<file path="src/rtl/pix_burst_wr_if.sv">
// Pixel-in / burst-out signal bundle for the frame burst writer.
// The master view belongs to the burst writer. The slave view belongs to the
// camera capture stage and the memory controller that surround it.
interface pix_burst_wr_if;
  logic        pix_vsync;
  logic        pix_wr_en;
  logic [15:0] pix_data;
  logic        wr_req;
  logic [23:0] wr_addr;
  logic        wr_ack;
  logic        wr_data_vld;
  logic [15:0] wr_data;
  logic        frame_done;
  logic        ovf_err;

  modport master (
    input  pix_vsync, pix_wr_en, pix_data, wr_ack,
    output wr_req, wr_addr, wr_data_vld, wr_data, frame_done, ovf_err
  );

  modport slave (
    output pix_vsync, pix_wr_en, pix_data, wr_ack,
    input  wr_req, wr_addr, wr_data_vld, wr_data, frame_done, ovf_err
  );
endinterface

</file>
<file path="src/rtl/pix_burst_wr.sv">
// Frame burst writer.
// Incoming RGB565 pixels are buffered in a FIFO. Each time BURST_LEN words are
// available, one burst write is requested. A granted burst is streamed out
// without gaps. A rising edge on vsync flushes the partial frame. If a burst
// is in flight, the flush waits until that burst has finished.
module pix_burst_wr #(
  parameter int unsigned BURST_LEN   = 16,
  parameter int unsigned FIFO_DEPTH  = 64,
  parameter int unsigned FRAME_WORDS = 307200,
  parameter logic [23:0] BASE_ADDR   = 24'h000000
) (
  input  logic           sys_clk,
  input  logic           sys_rst,
  pix_burst_wr_if.master bus
);

  localparam int unsigned PTR_W  = $clog2(FIFO_DEPTH);
  localparam int unsigned CNT_W  = PTR_W + 1;
  localparam int unsigned FRM_W  = $clog2(FRAME_WORDS + 1);
  localparam int unsigned BEAT_W = (BURST_LEN > 1) ? $clog2(BURST_LEN) : 1;

  localparam logic [CNT_W-1:0]  FIFO_FULL_CNT   = CNT_W'(FIFO_DEPTH);
  localparam logic [CNT_W-1:0]  BURST_CNT       = CNT_W'(BURST_LEN);
  localparam logic [FRM_W-1:0]  FRAME_CNT       = FRM_W'(FRAME_WORDS);
  localparam logic [BEAT_W-1:0] LAST_BEAT       = BEAT_W'(BURST_LEN - 1);
  // Start address of the burst that completes a frame.
  localparam logic [23:0]       LAST_BURST_ADDR = BASE_ADDR + 24'(FRAME_WORDS - BURST_LEN);

  typedef enum logic [1:0] {
    ST_IDLE = 2'd0,
    ST_REQ  = 2'd1,
    ST_DATA = 2'd2
  } state_t;

  state_t              r_state;
  state_t              w_state_next;

  logic                r_vsync_q;
  logic                w_vsync_rise;
  logic                r_flush_pend;
  logic                w_flush;

  logic [15:0]         r_mem [FIFO_DEPTH];
  logic [PTR_W-1:0]    r_wr_ptr;
  logic [PTR_W-1:0]    r_rd_ptr;
  logic [PTR_W-1:0]    w_wr_idx;
  logic [CNT_W-1:0]    r_fifo_cnt;
  logic [FRM_W-1:0]    r_frame_cnt;
  logic                w_full;
  logic                w_push;
  logic                w_pop;
  logic                w_drop;

  logic [BEAT_W-1:0]   r_beat;
  logic                w_burst_end;

  logic                r_wr_req;
  logic [23:0]         r_wr_addr;
  logic                r_wr_data_vld;
  logic [15:0]         r_wr_data;
  logic                r_frame_done;
  logic                r_ovf_err;

  // A vsync edge is found by comparing the pin with last cycle's copy.
  assign w_vsync_rise = bus.pix_vsync & ~r_vsync_q;

  // A burst in progress is never cut short. A flush is therefore only taken
  // outside DATA, either straight from the edge or from the pending flag.
  assign w_flush = (r_state != ST_DATA) && (w_vsync_rise || r_flush_pend);

  assign w_full = (r_fifo_cnt == FIFO_FULL_CNT);

  // During a flush the FIFO and the frame count restart from zero. A pixel
  // arriving in that cycle is the first word of the new frame.
  assign w_push = bus.pix_wr_en &&
                  (w_flush || (!w_full && (r_frame_cnt < FRAME_CNT)));
  assign w_drop = bus.pix_wr_en && !w_push;

  // A pixel pushed during a flush goes into slot 0 of the emptied FIFO.
  assign w_wr_idx = w_flush ? '0 : r_wr_ptr;

  // Next-state logic and FIFO pops.
  // The first word is popped on the grant, so it is already on the output
  // register in the first DATA cycle.
  always_comb begin
    w_state_next = r_state;
    w_pop        = 1'b0;
    w_burst_end  = 1'b0;
    unique case (r_state)
      ST_IDLE: begin
        if (!w_flush && (r_fifo_cnt >= BURST_CNT)) begin
          w_state_next = ST_REQ;
        end
      end
      ST_REQ: begin
        if (w_flush) begin
          w_state_next = ST_IDLE;
        end else if (bus.wr_ack) begin
          w_state_next = ST_DATA;
          w_pop        = 1'b1;
        end
      end
      ST_DATA: begin
        if (r_beat == LAST_BEAT) begin
          w_state_next = ST_IDLE;
          w_burst_end  = 1'b1;
        end else begin
          w_pop = 1'b1;
        end
      end
      default: w_state_next = ST_IDLE;
    endcase
  end

  // State register, beat counter and vsync history.
  always_ff @(posedge sys_clk or posedge sys_rst) begin
    if (sys_rst) begin
      r_state   <= ST_IDLE;
      r_beat    <= '0;
      r_vsync_q <= 1'b0;
    end else begin
      r_state   <= w_state_next;
      r_vsync_q <= bus.pix_vsync;
      if ((r_state == ST_DATA) && !w_burst_end) begin
        r_beat <= r_beat + BEAT_W'(1);
      end else begin
        r_beat <= '0;
      end
    end
  end

  // Remember a vsync edge seen mid-burst until the burst has drained.
  always_ff @(posedge sys_clk or posedge sys_rst) begin
    if (sys_rst) begin
      r_flush_pend <= 1'b0;
    end else if (w_flush) begin
      r_flush_pend <= 1'b0;
    end else if (w_vsync_rise) begin
      r_flush_pend <= 1'b1;
    end
  end

  // Pixel storage. This is write-only here, with no reset, so it maps to block RAM.
  always_ff @(posedge sys_clk) begin
    if (w_push) begin
      r_mem[w_wr_idx] <= bus.pix_data;
    end
  end

  // FIFO pointers, occupancy, and the count of words accepted this frame.
  always_ff @(posedge sys_clk or posedge sys_rst) begin
    if (sys_rst) begin
      r_wr_ptr    <= '0;
      r_rd_ptr    <= '0;
      r_fifo_cnt  <= '0;
      r_frame_cnt <= '0;
    end else if (w_flush) begin
      r_rd_ptr    <= '0;
      r_wr_ptr    <= w_push ? PTR_W'(1) : '0;
      r_fifo_cnt  <= w_push ? CNT_W'(1) : '0;
      r_frame_cnt <= w_push ? FRM_W'(1) : '0;
    end else begin
      if (w_push) begin
        r_wr_ptr    <= r_wr_ptr + PTR_W'(1);
        r_frame_cnt <= r_frame_cnt + FRM_W'(1);
      end
      if (w_pop) begin
        r_rd_ptr <= r_rd_ptr + PTR_W'(1);
      end
      case ({w_push, w_pop})
        2'b10:   r_fifo_cnt <= r_fifo_cnt + CNT_W'(1);
        2'b01:   r_fifo_cnt <= r_fifo_cnt - CNT_W'(1);
        default: r_fifo_cnt <= r_fifo_cnt;
      endcase
    end
  end

  // Registered read port. It doubles as the burst data output register.
  always_ff @(posedge sys_clk or posedge sys_rst) begin
    if (sys_rst) begin
      r_wr_data     <= '0;
      r_wr_data_vld <= 1'b0;
    end else begin
      r_wr_data_vld <= w_pop;
      if (w_pop) begin
        r_wr_data <= r_mem[r_rd_ptr];
      end
    end
  end

  // Request line follows the next state so that it comes from a flop.
  always_ff @(posedge sys_clk or posedge sys_rst) begin
    if (sys_rst) begin
      r_wr_req <= 1'b0;
    end else begin
      r_wr_req <= (w_state_next == ST_REQ);
    end
  end

  // Burst address tracking and end-of-frame detection.
  always_ff @(posedge sys_clk or posedge sys_rst) begin
    if (sys_rst) begin
      r_wr_addr    <= BASE_ADDR;
      r_frame_done <= 1'b0;
    end else begin
      r_frame_done <= 1'b0;
      if (w_flush) begin
        r_wr_addr <= BASE_ADDR;
      end else if (w_burst_end) begin
        if (r_wr_addr == LAST_BURST_ADDR) begin
          r_wr_addr    <= BASE_ADDR;
          r_frame_done <= 1'b1;
        end else begin
          r_wr_addr <= r_wr_addr + 24'(BURST_LEN);
        end
      end
    end
  end

  // Sticky overflow flag. A flush starts a fresh frame and clears it.
  always_ff @(posedge sys_clk or posedge sys_rst) begin
    if (sys_rst) begin
      r_ovf_err <= 1'b0;
    end else if (w_flush) begin
      r_ovf_err <= 1'b0;
    end else if (w_drop) begin
      r_ovf_err <= 1'b1;
    end
  end

  assign bus.wr_req      = r_wr_req;
  assign bus.wr_addr     = r_wr_addr;
  assign bus.wr_data_vld = r_wr_data_vld;
  assign bus.wr_data     = r_wr_data;
  assign bus.frame_done  = r_frame_done;
  assign bus.ovf_err     = r_ovf_err;

endmodule

</file>
<file path="src/flat_wrapper.sv">
// flat-port wrapper written by rule: the top's interface ports become plain ports
module pix_burst_wr_flat 
#(
  parameter int unsigned BURST_LEN   = 16,
  parameter int unsigned FIFO_DEPTH  = 64,
  parameter int unsigned FRAME_WORDS = 307200,
  parameter logic [23:0] BASE_ADDR   = 24'h000000
)
  (sys_clk, sys_rst, bus_pix_vsync, bus_pix_wr_en, bus_pix_data, bus_wr_ack, bus_wr_req, bus_wr_addr, bus_wr_data_vld, bus_wr_data, bus_frame_done, bus_ovf_err);
  pix_burst_wr_if bus_i ();
  input  logic sys_clk;
  input  logic sys_rst;
  input wire logic [$bits(bus_i.pix_vsync)-1:0] bus_pix_vsync;
  input wire logic [$bits(bus_i.pix_wr_en)-1:0] bus_pix_wr_en;
  input wire logic [$bits(bus_i.pix_data)-1:0] bus_pix_data;
  input wire logic [$bits(bus_i.wr_ack)-1:0] bus_wr_ack;
  output wire logic [$bits(bus_i.wr_req)-1:0] bus_wr_req;
  output wire logic [$bits(bus_i.wr_addr)-1:0] bus_wr_addr;
  output wire logic [$bits(bus_i.wr_data_vld)-1:0] bus_wr_data_vld;
  output wire logic [$bits(bus_i.wr_data)-1:0] bus_wr_data;
  output wire logic [$bits(bus_i.frame_done)-1:0] bus_frame_done;
  output wire logic [$bits(bus_i.ovf_err)-1:0] bus_ovf_err;
  assign bus_i.pix_vsync = bus_pix_vsync;
  assign bus_i.pix_wr_en = bus_pix_wr_en;
  assign bus_i.pix_data = bus_pix_data;
  assign bus_i.wr_ack = bus_wr_ack;
  assign bus_wr_req = bus_i.wr_req;
  assign bus_wr_addr = bus_i.wr_addr;
  assign bus_wr_data_vld = bus_i.wr_data_vld;
  assign bus_wr_data = bus_i.wr_data;
  assign bus_frame_done = bus_i.frame_done;
  assign bus_ovf_err = bus_i.ovf_err;
  pix_burst_wr #(.BURST_LEN(BURST_LEN), .FIFO_DEPTH(FIFO_DEPTH), .FRAME_WORDS(FRAME_WORDS), .BASE_ADDR(BASE_ADDR)) u_core (.sys_clk(sys_clk), .sys_rst(sys_rst), .bus(bus_i));
endmodule
</file>
<file path="config.mk">
export PLATFORM = asap7
export DESIGN_NAME = pix_burst_wr_flat
export DESIGN_NICKNAME = d
export VERILOG_FILES = /design/src/rtl/pix_burst_wr_if.sv /design/src/rtl/pix_burst_wr.sv /design/src/flat_wrapper.sv
export SDC_FILE = /design/constraint.sdc
export NUM_CORES = 1
export LEC_CHECK = 0
export BUFFER_PORTS_ARGS = -buffer_cell BUFx2_ASAP7_75t_R
export CAP_MARGIN = 20
export CORE_MARGIN = 1.2
export CORE_UTILIZATION = 44
export CORNER = TC
export DETAILED_ROUTE_END_ITERATION = 10
export HOLD_SLACK_MARGIN = 2.0
export PLACE_DENSITY = 0.68
export SLEW_MARGIN = 20
export SYNTH_ARGS = -nofsm -noshare
export SYNTH_HDL_FRONTEND = slang
export SYNTH_SLANG_ARGS = --single-unit
</file>
<file path="constraint.sdc">
# times in ps, capacitances in fF
create_clock -name sys_clk -period 430 [get_ports sys_clk]
set_input_delay 86 -clock sys_clk [delete_from_list [all_inputs] [get_ports sys_clk]]
set_output_delay 86 -clock sys_clk [all_outputs]
set_load 3 [all_outputs]
</file>
## Word-level counts from Yosys, hierarchy flattened

Memories as Yosys holds them, arrays and structs flattened. A register that Yosys moved wholly into a read port is not among the register bits.
Index checks and enable logic that the tools add are counted.

- Add/sub/neg operators: 7
- Equal/unequal tests: 9
- Order comparisons: 2
- Reduce and logical (&&, ||, !) cells: 19
- Bitwise logic cells: 2
- Mux-type cells: 36

Operators with widths:

| cell | number |
|---|---|
| $mux W24 | 3 |
| $mux W19 | 2 |
| $mux W6 | 5 |
| $add A24 B5 Y24 const B | 1 |
| $eq A24 B19 Y1 const B | 1 |
| $add A19 B1 Y19 const B | 1 |
| $lt A19 B19 Y1 const B | 1 |
| $mux W1 | 17 |
| $pmux W7 S2 | 1 |
| $add A6 B1 Y6 const B | 2 |
| $reduce_bool A2 Y1 | 5 |
| $mux W2 | 4 |
| $add A7 B1 Y7 const B | 1 |
| $eq A7 B7 Y1 const B | 1 |
| $ge A7 B5 Y1 const B | 1 |
| $mux W7 | 1 |
| $sub A7 B1 Y7 const B | 1 |
| $eq A2 B1 Y1 const B | 3 |
| $logic_and A1 B1 Y1 | 6 |
| $pmux W2 S3 | 1 |
| $add A4 B1 Y4 const B | 1 |
| $eq A2 B2 Y1 const B | 2 |
| $eq A4 B4 Y1 const B | 1 |
| $logic_not A1 Y1 | 4 |
| other kinds (8) | 9 |

- Output and inout bits: 44
- RAM bits: 1,024
- Flip-flop bits (word level): 74
- Input port bits: 21
- Memories kept: 1
- Logic and storage cells: 89

Memory list:

| memory | words | width | rd ports | clocked after Yosys merged registers in | wr ports | line | RTL |
|---|---|---|---|---|---|---|---|
| u_core.r_mem | 64 | 16 | 1 | 1 | 1 | pix_burst_wr.sv:43 | `logic [15:0] r_mem [FIFO_DEPTH];` |

## Longest topological paths before layout

Gate-level depths: netlist of run 1.

- Depth after elaboration: 10
- Mapped depth: 13
- Mapped depth without buffers: 12

## Worst setup path before layout of run 1

No wires, ideal clock.

- Kind: input -> register
- From: input port bus_pix_vsync
- To: register u_core.r_fifo_cnt[6]
- Slack: -0.9 ps
- Setup time: 21.2 ps
- Data arrival time: 409.7 ps
- Required time: 408.8 ps
- Cell stages on the path: 12
- Buffers on the path: 0
- Path through: NAND2x1 > AND5x1 > AOI21x1 > INVx2 > NAND2x1 > INVx1 > FAx1 > OR5x1 > AO21x1 > OAI21x1 > AND3x1 > AO221x1

- Cells in the longest elaborated chain, start to end: 8

RTL lines:

| element | line | RTL |
|---|---|---|
| from (decl) | flat_wrapper.sv:13 | `input wire logic [$bits(bus_i.pix_vsync)-1:0] bus_pix_vsync;` |
| $and A1 B1 Y1 * | pix_burst_wr.sv:65 | `assign w_vsync_rise = bus.pix_vsync & ~r_vsync_q;` |
| $logic_or A1 B1 Y1 * | pix_burst_wr.sv:69 | `assign w_flush = (r_state != ST_DATA) && (w_vsync_rise \|\| r_flush_pend);` |
| $logic_and A1 B1 Y1 * | pix_burst_wr.sv:69 |  |
| $mux W1 * | pix_burst_wr.sv:96 | `if (w_flush) begin` |
| $pmux W1 S2 * | pix_burst_wr.sv:89 | `unique case (r_state)` |
| named net u_core.w_pop | pix_burst_wr.sv:51 | `logic w_pop;` |
| $eq A2 B1 Y1 / $eq A2 B2 Y1 (equally long branches) | pix_burst_wr.sv:170 | `case ({w_push, w_pop})` |
| $pmux W7 S2 | pix_burst_wr.sv:170 |  |
| $mux W7 | pix_burst_wr.sv:157 | `end else if (w_flush) begin` |
| to (signal assigned) | pix_burst_wr.sv:160 | `r_fifo_cnt <= w_push ? CNT_W'(1) : '0;` |
| to (signal assigned) | pix_burst_wr.sv:171 | `2'b10: r_fifo_cnt <= r_fifo_cnt + CNT_W'(1);` |
| to (signal assigned) | pix_burst_wr.sv:172 | `2'b01: r_fifo_cnt <= r_fifo_cnt - CNT_W'(1);` |
| to (decl) | pix_burst_wr.sv:47 | `logic [CNT_W-1:0] r_fifo_cnt;` |

The timed path passes the listed nets; every way through them passes the cells marked *.
A chain may end at the register's enable or synchronous reset.

==> summary.md, run 1 <==
| Metric | Value |
|---|---|
| Status | finished with violations |
| Violated checks | negative setup slack |
| Synth Instances | around 5900 |
| Placer Congestion | slightly below 0.6 |
| N_diodes | 0 |
| Setup CP Type | reg -> reg |
| Max Clock Skew | approximately 19 ps |
| Skew-Pair Late Insertion Delay | between 100 and 150 ps |
| Max VDD drop | approximately 5.5 mV |
| Final hold vios | 0 |
| M4 WL | 1770 um |
| Register bit total from synthesis | 1108 |
| CP required | between 500 and 600 ps |
| Die Area | between 0.0015 and 0.002 sq mm |
| Post-Route Utilization | between 40% and 50% |
| I/O pins | 65 |
| H-tree levels | 2 |
| HPWL after DPL | 11600 um |
| Endpoint type of the worst setup path | flop |
| DRT iter0 DRCs | between 1000 and 1500 |
| Post-Synthesis Mean Instance Area | between 0.1 and 0.15 sq um |
| Nets | about 6000 |
| Max transition margin | a little over a fifth |
| Crit-path max FO | 55 |
| M3 WL post-DR | about 8400 um |
| Vias | 51215 |
| Pre-CTS setup slack | between 4 and 5 ps |
| Yosys cell types | 34 |
| Max frequency | 2250 MHz |
| PnR worst setup slack | -15.3 ps |
| Synthesis-to-layout area growth | 5.34% |
| Mapped Area | approximately 750 sq um |
| Pre-antenna DRT Iters | 6 |
| DR vias/cell | a little over 8 |
| Post-Route WL | between 15000 and 20000 um |
| Top layer in use | M6 |
| TritonCTS clock tree | built |
| Non-Filler Instances | approximately 6300 |
| Max_cap viols | 0 |
| Antenna-violating nets left | 0 |
| Proportion of layout cells with a drive suffix above 1 | about a quarter |
| Tot GR Track Use | about a tenth |
| Part of the Yosys area used for sequential elements | between 40% and 50% |
| # rows | between 150 and 200 |
| DRC | 0 |
| Fin crit period | approximately 450 ps |
| Max Slew Vio Count | 0 |
| Placed cell count | 6164 |
| M2 Routed Length | approximately 7000 um |
| Input/output buffers | 60 |
| Syn. warnings | 1 |
| TritonCTS buffer count | 59 |
| Initial Utilization | 44.3% |
| Vias in the first global route | about 44000 |
| Period Utilization, post-route | 104% |
| First-pass GRT wire length | around 26000 um |
| Clock buffer depth | 3 |
| Clock sink count | 1108 |
| Worst r2r src | u_core.r_rd_ptr[0] |
| Reg clk slew, reported paths | between 15 and 20 ps |
| Fillers | around 8000 |
| Die Width | 43.6 um |
| CP Launch Point | u_core.r_rd_ptr[0] |
| Largest net degree at the start of global routing | between 80 and 90 |
| DR WL/cell | ~2.8 um |
| Core area | about 0.0017 sq mm |
| P_leak | about 770 nW |
| CP Data Arrival Time | between 500 and 600 ps |
| Hold Crit Start | bus_pix_data[11] |
| Total gr overflow | 0 |
| PwrDens | roughly 12000 mW/mm^2 |
| Final setup violation count | 9 |
| Hold/Removal Path Class | in -> reg |
| Worst-Margin Slew | around 250 ps |
| Clk root buf | BUFx8 |
| Die H | 43.6 um |
| Startpoint Class | flop |
[cells in the mapped netlist]
library cell / number / share of area (%)
OR3x1: 94 / 1.1
DFFHQNx1: 1024 / 40
XNOR2x1: 2 / 0.047
AOI22x1: 42 / 0.82
OA21x2: 289 / 3.9
AOI21x1: 15 / 0.23
OR4x1: 85 / 1.2
TIEHIx1: 1 / 0.0058
AO31x2: 1 / 0.031
OA211x2: 360 / 5.6
AND4x1: 37 / 0.50
OAI21x1: 37 / 0.58
BUFx3: 6 / 0.070
AO32x1: 13 / 0.20
TIELOx1: 1 / 0.0058
NAND2x1: 600 / 7.0
AND2x2: 192 / 2.2
OR5x1: 12 / 0.19
FAx1: 1 / 0.027
AO22x1: 2 / 0.035
DFFASRHQNx1: 84 / 4.3
AND5x1: 6 / 0.094
INVx2: 3 / 0.023
AO221x1: 15 / 0.29
AO33x2: 16 / 0.31
XOR2x2: 7 / 0.15
INVx1: 410 / 2.4
XNOR2x2: 6 / 0.13
AO21x1: 1078 / 13
AOI211x1: 1 / 0.023
NOR2x1: 763 / 8.9
BUFx2: 543 / 5.3
OR2x2: 41 / 0.48
AND3x1: 107 / 1.3
[worst max-delay path, stage by stage, from the launching register on]
cell,delay [ps]
DFFASRHQNx1,66
BUFx6f,29
BUFx6f,32
BUFx6f,29
OA211x2,85
OA21x2,30
OR4x1,48
AND4x1,30
AO21x1,25
[sequential cells by signal, summed over array words and instances (netlist names), 2 cells and up]
name	cells
u_core.r_beat	4
u_core.r_fifo_cnt	7
u_core.r_state	2
u_core.bus.wr_data	16
u_core.bus.wr_addr	20
u_core.r_mem	1024
u_core.r_frame_cnt	19
u_core.r_wr_ptr	6
u_core.r_rd_ptr	6
[report_power, final]
part           total (mW)  switching (mW)  internal, mW
combinational        3.02            1.56          1.46
clock                2.26            1.10          1.16
sequential           3.92           0.271          3.65
[logic make-up (layout without fill, tap and decap cells)]
family                   after synthesis  count (layout)  synth area share [%]
XOR/XNOR                              15              15                 0.326
AND/OR/NAND/NOR                     1937            1937                  23.0
flip-flops                          1108            1108                  44.2
buffers and inverters                962             885                  7.78
AO/OA/AOI/OAI                       1869            1869                  24.7
adder cells (fa/ha/maj)                1               1                0.0273
other                                  2              88                0.0117
[cell usage in the layout (no fill, tap or decap), types with 10 or more instances in the layout]
| master | synthesis | routed |
|---|---|---|
| OR5x1 | 12 | 12 |
| AO33x2 | 16 | 16 |
| AND2x2 | 192 | 192 |
| INVx1 | 410 | 406 |
| OA21x2 | 289 | 289 |
| AO221x1 | 15 | 15 |
| BUFx10 | 0 | 15 |
| BUFx2 | 543 | 83 |
| AO21x1 | 1078 | 1078 |
| OR2x2 | 41 | 41 |
| TIEHIx1 | 1 | 84 |
| BUFx6f | 0 | 124 |
| AND3x1 | 107 | 107 |
| AND4x1 | 37 | 37 |
| BUFx3 | 6 | 159 |
| AOI21x1 | 15 | 15 |
| NOR2x1 | 763 | 763 |
| AOI22x1 | 42 | 42 |
| BUFx16f | 0 | 56 |
| DFFHQNx1 | 1024 | 1024 |
| NAND2x1 | 600 | 599 |
| OR4x1 | 85 | 85 |
| BUFx4f | 0 | 10 |
| AO32x1 | 13 | 13 |
| OR3x1 | 94 | 94 |
| DFFASRHQNx1 | 84 | 84 |
| OA211x2 | 360 | 360 |
| OAI21x1 | 37 | 37 |
[per-stage QoR]
stage | hold WS (ps) | TNS, ps | cell area [sq um] | power [mW]
2_1_floorplan | 55.3 | 0 | 752 | 6.52
3_3_place_gp | 57.4 | 0 | 761 | 7.01
3_5_place_dp | 58.7 | 0 | 761 | 7.02
4_1_cts | 7.99 | 0 | 788 | 9.21
5_1_grt | 11.9 | -2.15 | 788 | 9.44
6_report | 21.8 | -71.8 | 788 | 9.21
[area by class of cell]
type | instances | area [sq um] | share of cell area [%]
well taps | 381 | 11.1 | 1.41
clock inverters | 15 | 2.41 | 0.305
repair buffers | 360 | 38.8 | 4.93
flip-flops and latches | 1108 | 330 | 41.9
inverters | 413 | 18.2 | 2.32
multi-input cells | 3822 | 359 | 45.6
clock buffers | 97 | 23.8 | 3.01
tie cells | 88 | 3.85 | 0.489
[final timing paths]
check	cells after the start	slack [ps]	endpoint
worst max-delay path	8	-15	u_core.bus.wr_data[3]
worst min-delay path	2	22	u_core.r_mem[36][11]
worst max register to register	8	-15	u_core.bus.wr_data[3]
worst min register to register	1	57	u_core.r_beat[3]
max in group asynchronous	5	280	u_core.bus.wr_data[4]
min in group asynchronous	4	26	u_core.bus.wr_addr[8]
[repair_timing]
item,4_1_cts,5_1_grt
endpoints found under the setup margin,0,14
setup buffers,0,0
hold buffers,8,0
gates resized for setup,0,1
hold endpoints to repair,31,0
[metal layers]
layer | global-route usage [%] | vias to the layer above
M6 | 0 | 0
M7 | 0 | -
M4 | 2.07 | 200
M2 | 26.7 | 28662
M3 | 21.7 | 2883
M5 | 1.28 | 2
M1 | - | 19468
Power figures use the tool's default switching activity.
==> run 2: changes to the inputs <==
--- a/config.mk
+++ b/config.mk
@@ -5,14 +5,14 @@
 export SDC_FILE = /design/constraint.sdc
 export NUM_CORES = 1
 export LEC_CHECK = 0
-export BUFFER_PORTS_ARGS = -buffer_cell BUFx2_ASAP7_75t_R
+export BUFFER_PORTS_ARGS = -buffer_cell BUFx4_ASAP7_75t_R
 export CAP_MARGIN = 20
 export CORE_MARGIN = 1.2
 export CORE_UTILIZATION = 44
 export CORNER = TC
 export DETAILED_ROUTE_END_ITERATION = 10
 export HOLD_SLACK_MARGIN = 2.0
-export PLACE_DENSITY = 0.68
+export PLACE_DENSITY = 0.65
 export SLEW_MARGIN = 20
 export SYNTH_ARGS = -nofsm -noshare
 export SYNTH_HDL_FRONTEND = slang
==> run 2 against run 1 <==
Compared with the run above: sequential cell count stayed put; critical path depth unchanged; setup slack improved by 24 ps; the flow now finishes without violations; critical path type unchanged; clock power is 4% lower.
==> summary.md, run 2 (synthesized netlist as in run 1, its figures left out) <==
| Metric | Value |
|---|---|
| Vias | 50629 |
| CP peak stage delay | just under 70 ps |
| PwrDens | between 10000 and 15000 mW/mm^2 |
| Final setup violation count | 0 |
| Die H | roughly 44 um |
| Design area | 787 sq um |
| Max Slew Vio Count | 0 |
| Initial Utilization | 44.3% |
| Input/output buffers | 60 |
| Worst-Margin Slew | 233 ps |
| Placed cell count | 6148 |
| Total gr overflow | 0 |
| Status | finished, final reports clean |
| Largest register FFs | around 1000 |
| Vias in the first global route | approximately 43000 |
| Nets | between 5000 and 6000 |
| Skew-Pair Late Insertion Delay | about 120 ps |
| DRC | 0 |
| DR vias/cell | approximately 8.1 |
| Die Width | ~44 um |
| Delay-heaviest family, CP | compound AO/OA/AOI/OAI gates |
| Largest net degree at the start of global routing | 90 |
| Hold/Removal Path Class | in -> async |
| Setup CP Type | reg -> reg |
| DR WL/cell | approximately 2.8 um |
| Reg2reg path depth | 8 |
| Max transition margin | between 20% and 30% |
| RSZ-0062 raised after global routing | false |
| Fin crit period | around 420 ps |
| HPWL after DPL | approximately 11000 um |
| Pre-CTS setup slack | 1.31 ps |
| Clock buffer depth | 3 |
| Non-Filler Instances | around 6300 |
| Smallest hold slack | about 16 ps |
| Commonest non-fill, non-tap cell in the layout | AO21x1 |
| Core area | between 0.0015 and 0.002 sq mm |
| Worst r2r src | u_core.r_rd_ptr[0] |
| Proportion of layout cells with a drive suffix above 1 | between 20% and 30% |
| TritonCTS clock tree | built |
| DRT iter0 DRCs | between 1000 and 1500 |
| Endpoint type of the worst setup path | flop |
| Post-Route WL | ~18000 um |
| Power, Total | slightly above 9 mW |
| CP Data Arrival Time | around 520 ps |
| Largest Register | u_core.r_mem |
| Clock sink count | 1108 |
| TritonCTS buffer count | between 50 and 60 |
| Reg clk slew, reported paths | 20 ps |
| PnR worst setup slack | about 8.4 ps |
| Max_cap viols | 0 |
| Pre-antenna DRT Iters | 4 |
| Synthesis-to-layout area growth | 5.27% |
| Reg2reg setup slack | between 8 and 9 ps |
| N_diodes | 0 |
| Max frequency | around 2400 MHz |
| Tot GR Track Use | between 10% and 20% |
| Crit-path max FO | 32 |
| Max Clock Skew | ~17 ps |
| I/O pins | 65 |
| Worst-path cell chain | BUFx6f -> INVx4 -> AND2x2 -> OA211x2 -> OR4x1 -> OA211x2 -> AO32x1 -> AO21x1 |
| Final hold vios | 0 |
| CP required | about 530 ps |
| Placed cell areas | between 700 and 800 sq um |
| Most frequent cells in the layout | 1078 x AO21x1, 1024 x DFFHQNx1, 763 x NOR2x1 |
| P_leak | ~800 nW |
| # rows | between 150 and 200 |
| Most common cell on crit path | OA211x2 |
| Die Area | about 0.0019 sq mm |
| R2R Path End | u_core.bus.wr_data[1] |
| Placer Congestion | around 0.6 |
| Period Utilization, post-route | between 90% and 100% |
| Antenna-violating nets left | 0 |
| Max VDD drop | 5.63 mV |
| Worst Path Buf+Inv | 2 |
| Highest-delay cell along the critical path | DFFASRHQNx1 |
| Clk root buf | BUFx8 |
| Startpoint Class | flop |
| H-tree levels | 2 |
| First-pass GRT wire length | 25800 um |
-- run 2: power by group --
part           internal (mW)  switching, mW
clock network           1.09           1.09
registers               3.65          0.267
logic                   1.46           1.55
-- run 2: final cells by class --
| type | count | area [sq um] |
|---|---|---|
| fillers | 8279 | 902 |
| multi-input cells | 3822 | 359 |
| flip-flops and latches | 1108 | 330 |
| repair buffers | 342 | 40.1 |
| clock buffers | 94 | 22.4 |
| inverters | 413 | 18.2 |
| well taps | 381 | 11.1 |
| tie cells | 88 | 3.85 |
| clock inverters | 16 | 1.72 |
-- run 2: timing repair --
| item | 4_1_cts | 5_1_grt |
|---|---|---|
| endpoints found under the setup margin | 0 | 8 |
| setup buffers | 0 | 1 |
| hold endpoints to repair | 28 | 0 |
| hold buffers | 5 | 0 |
| gates resized for setup | 0 | 2 |
-- run 2: worst min-delay path, stage by stage --
cell and delay, ps:
BUFx2 15, BUFx4 25, INVx3 34
-- run 2: metrics by stage --
stage               setup TNS [ps]  util [%]
floorplan                        0         -
global placement             -1.65      45.1
detailed placement               0      45.1
CTS                              0      46.6
global route                     0      46.6
finish                           0      46.6
-- run 2: worst max path at each step --
stage	startpoint	cells past startpoint	endpoint
floorplan	bus_pix_vsync	12	u_core.r_fifo_cnt[6]
global placement	bus_pix_wr_en	12	u_core.r_fifo_cnt[6]
detailed placement	bus_pix_wr_en	12	u_core.r_fifo_cnt[6]
CTS	u_core.r_rd_ptr[0]	8	u_core.bus.wr_data[15]
global route	u_core.r_rd_ptr[2]	8	u_core.bus.wr_data[6]
finish	u_core.r_rd_ptr[0]	8	u_core.bus.wr_data[1]
-- run 2: per-layer routing --
| layer | global-route usage, % | vias up | wire length [um] |
|---|---|---|---|
| M1 | - | 19428 | - |
| M4 | 2.15 | 182 | 1710 |
| M3 | 21.9 | 2590 | 8520 |
| M7 | 0 | - | 0 |
| M2 | 26.9 | 28425 | 7120 |
| M5 | 1.22 | 4 | 259 |
| M6 | 0 | 0 | 4 |
==> run 3: changes to the inputs <==
--- a/config.mk
+++ b/config.mk
@@ -13,6 +13,7 @@
 export DETAILED_ROUTE_END_ITERATION = 10
 export HOLD_SLACK_MARGIN = 2.0
 export PLACE_DENSITY = 0.65
+export RECOVER_POWER = 25
 export SLEW_MARGIN = 20
 export SYNTH_ARGS = -nofsm -noshare
 export SYNTH_HDL_FRONTEND = slang
==> run 3 against run 2 <==
Compared with the run above: critical path depth stayed put; via count grew 0.22%; combinational power about the same; critical endpoint is now u_core.bus.wr_data[0]; setup slack got worse by 2.3 ps; routed wire length hardly changed; largest cell class unchanged; sequential share of layout area is 0.086 points higher; fmax is 0.54% lower.
==> summary.md, run 3 (synthesized netlist as in run 1, its figures left out) <==
| Metric | Value |
|---|---|
| Clock buffer depth | 3 |
| DR WL/cell | 2.81 um |
| Period Utilization, post-route | 98.6% |
| Tot GR Track Use | a little over a tenth |
| CP required | roughly 530 ps |
| Fillers | 8308 |
| Placed cell areas | around 760 sq um |
| N_diodes | 0 |
| Skew-Pair Late Insertion Delay | between 100 and 150 ps |
| Total gr overflow | 0 |
| Smallest hold slack | about 18 ps |
| Commonest non-fill, non-tap cell in the layout | AO21x1 |
| Highest-delay cell along the critical path | DFFASRHQNx1 |
| H-tree levels | 2 |
| Hold/Removal Path Class | in -> reg |
| Vias | a little over 50000 |
| Max Clock Skew | around 15 ps |
| Max transition margin | 13.1% |
| Register Area | about 330 sq um |
| Clock sink count | 1108 |
| Proportion of layout cells with a drive suffix above 1 | 23.3% |
| I/O pins | between 60 and 70 |
| Die Area | ~0.0019 sq mm |
| # rows | 152 |
| RSZ-0062 raised after global routing | false |
| Antenna-violating nets left | 0 |
| Nets | around 6000 |
| Reg clk slew, reported paths | 19 ps |
| Pre-antenna DRT Iters | 4 |
| Die Width | 43.6 um |
| Largest Register | u_core.r_mem |
| Post-Route WL | 17600 um |
| Power, Total | ~9.1 mW |
| Vias in the first global route | 43284 |
| Reg2reg setup slack | 6 ps |
| CP peak stage delay | 70 ps |
| Core area | approximately 0.0017 sq mm |
| CP Data Arrival Time | 525 ps |
| Worst-Margin Slew | approximately 280 ps |
| Design area | around 790 sq um |
| Most frequent cells in the layout | 1078 x AO21x1, 1024 x DFFHQNx1, 763 x NOR2x1 |
| Crit-path max FO | between 80 and 90 |
| Largest net degree at the start of global routing | 90 |
| Clk root buf | BUFx8 |
| TritonCTS clock tree | built |
| Max frequency | between 2000 and 2500 MHz |
| Reg2reg path depth | 8 |
| Input/output buffers | 60 |
| Final setup violation count | 0 |
| PwrDens | roughly 12000 mW/mm^2 |
| First-pass GRT wire length | between 20000 and 30000 um |
| Post-Route Utilization | 46.5% |
| Placer Congestion | roughly 0.59 |
| Worst Setup EP | u_core.bus.wr_data[0] |
| Startpoint Class | flop |
| Multi-input logic area | 359 sq um |
| Worst r2r src | u_core.r_rd_ptr[0] |
| Final hold vios | 0 |
| DR vias/cell | 8.10 |
| R2R Path End | u_core.bus.wr_data[0] |
| Max_cap viols | 0 |
| Die H | around 44 um |
| Largest register FFs | between 1000 and 1500 |
| Hold depth | 4 |
| Worst-path cell chain | BUFx6f -> BUFx10 -> OA211x2 -> OR3x1 -> AO21x1 -> OA211x2 -> AO32x1 -> AO21x1 |
| HPWL after DPL | approximately 11000 um |
| Setup CP Type | reg -> reg |
| Synthesis-to-layout area growth | 5.05% |
| Endpoint type of the worst setup path | flop |
| DRC | 0 |
| TritonCTS buffer count | 58 |
| CP Launch Point | u_core.r_rd_ptr[0] |
| Max Slew Vio Count | 0 |
| Status | finished, final reports clean |
| DRT iter0 DRCs | 1145 |
| Max VDD drop | approximately 5.6 mV |
| P_leak | approximately 770 nW |
| Fin crit period | about 420 ps |
| Initial Utilization | 44.3% |
==> run 3: changes by cell type in the layout (fill, tap and decap cells not counted) <==
cell and change:
INVx3 -1, BUFx3 -21, BUFx6f -15, INVx2 -3, BUFx2 +37, INVx1 +4
BUFx10 -1
==> run 3: routing by layer <==
metal / vias to the layer above / routed length (um) / track usage, %
M1: 19428 / - / -
M2: 28531 / 7120 / 26.9
M3: 2593 / 8510 / 21.9
M4: 188 / 1740 / 2.15
M5: 2 / 261 / 1.22
M6: 0 / 0 / 0
M7: - / 0 / 0
==> run 3: how the worst min path moves through the flow <==
stage	start	slack, ps	end
final	bus_wr_ack	18	u_core.r_state[0]
after global routing	bus_wr_ack	7	u_core.r_state[0]
after CTS	sys_rst	3	u_core.bus.wr_addr[10]
after detailed placement	u_core.r_beat[3]	59	u_core.r_beat[3]
after global placement	u_core.r_beat[3]	58	u_core.r_beat[3]
after floorplan	u_core.r_beat[3]	55	u_core.r_beat[3]
==> run 3: stage by stage <==
stage	TNS (ps)	instances	setup WS, ps
after floorplan	0	5980	8.46
after global placement	-1.65	6148	-1.65
after detailed placement	0	6148	1.31
after CTS	0	6263	9.66
after global routing	0	6264	0.932
final	0	6264	6.09
==> run 3: layout make-up <==
cell class | instances | share of cell area, %
multi-input cells | 3822 | 45.7
flip-flops and latches | 1108 | 42.1
repair buffers | 342 | 4.91
clock buffers | 94 | 2.86
inverters | 413 | 2.31
well taps | 381 | 1.41
tie cells | 88 | 0.490
clock inverters | 16 | 0.219
==> run 3: where the power goes <==
group	internal, mW	switching, mW	leakage, nW
clock network	1.09	1.09	36.0
registers	3.65	0.267	233
logic	1.45	1.55	503
==> run 3: worst max-delay path, delay by kind of cell (launching register included) <==
family | cells | cell delay, ps
buf+inv | 2 | 64
simple gates | 1 | 30
compound gates | 5 | 190
flops | 1 | 70
==> run 3: repair_timing <==
action                                 4_1_cts  5_1_grt
setup endpoints to repair                    0        8
hold buffers                                 5        0
endpoints found under the hold margin       28        0
setup buffers                                0        1
resized for setup                            0        2
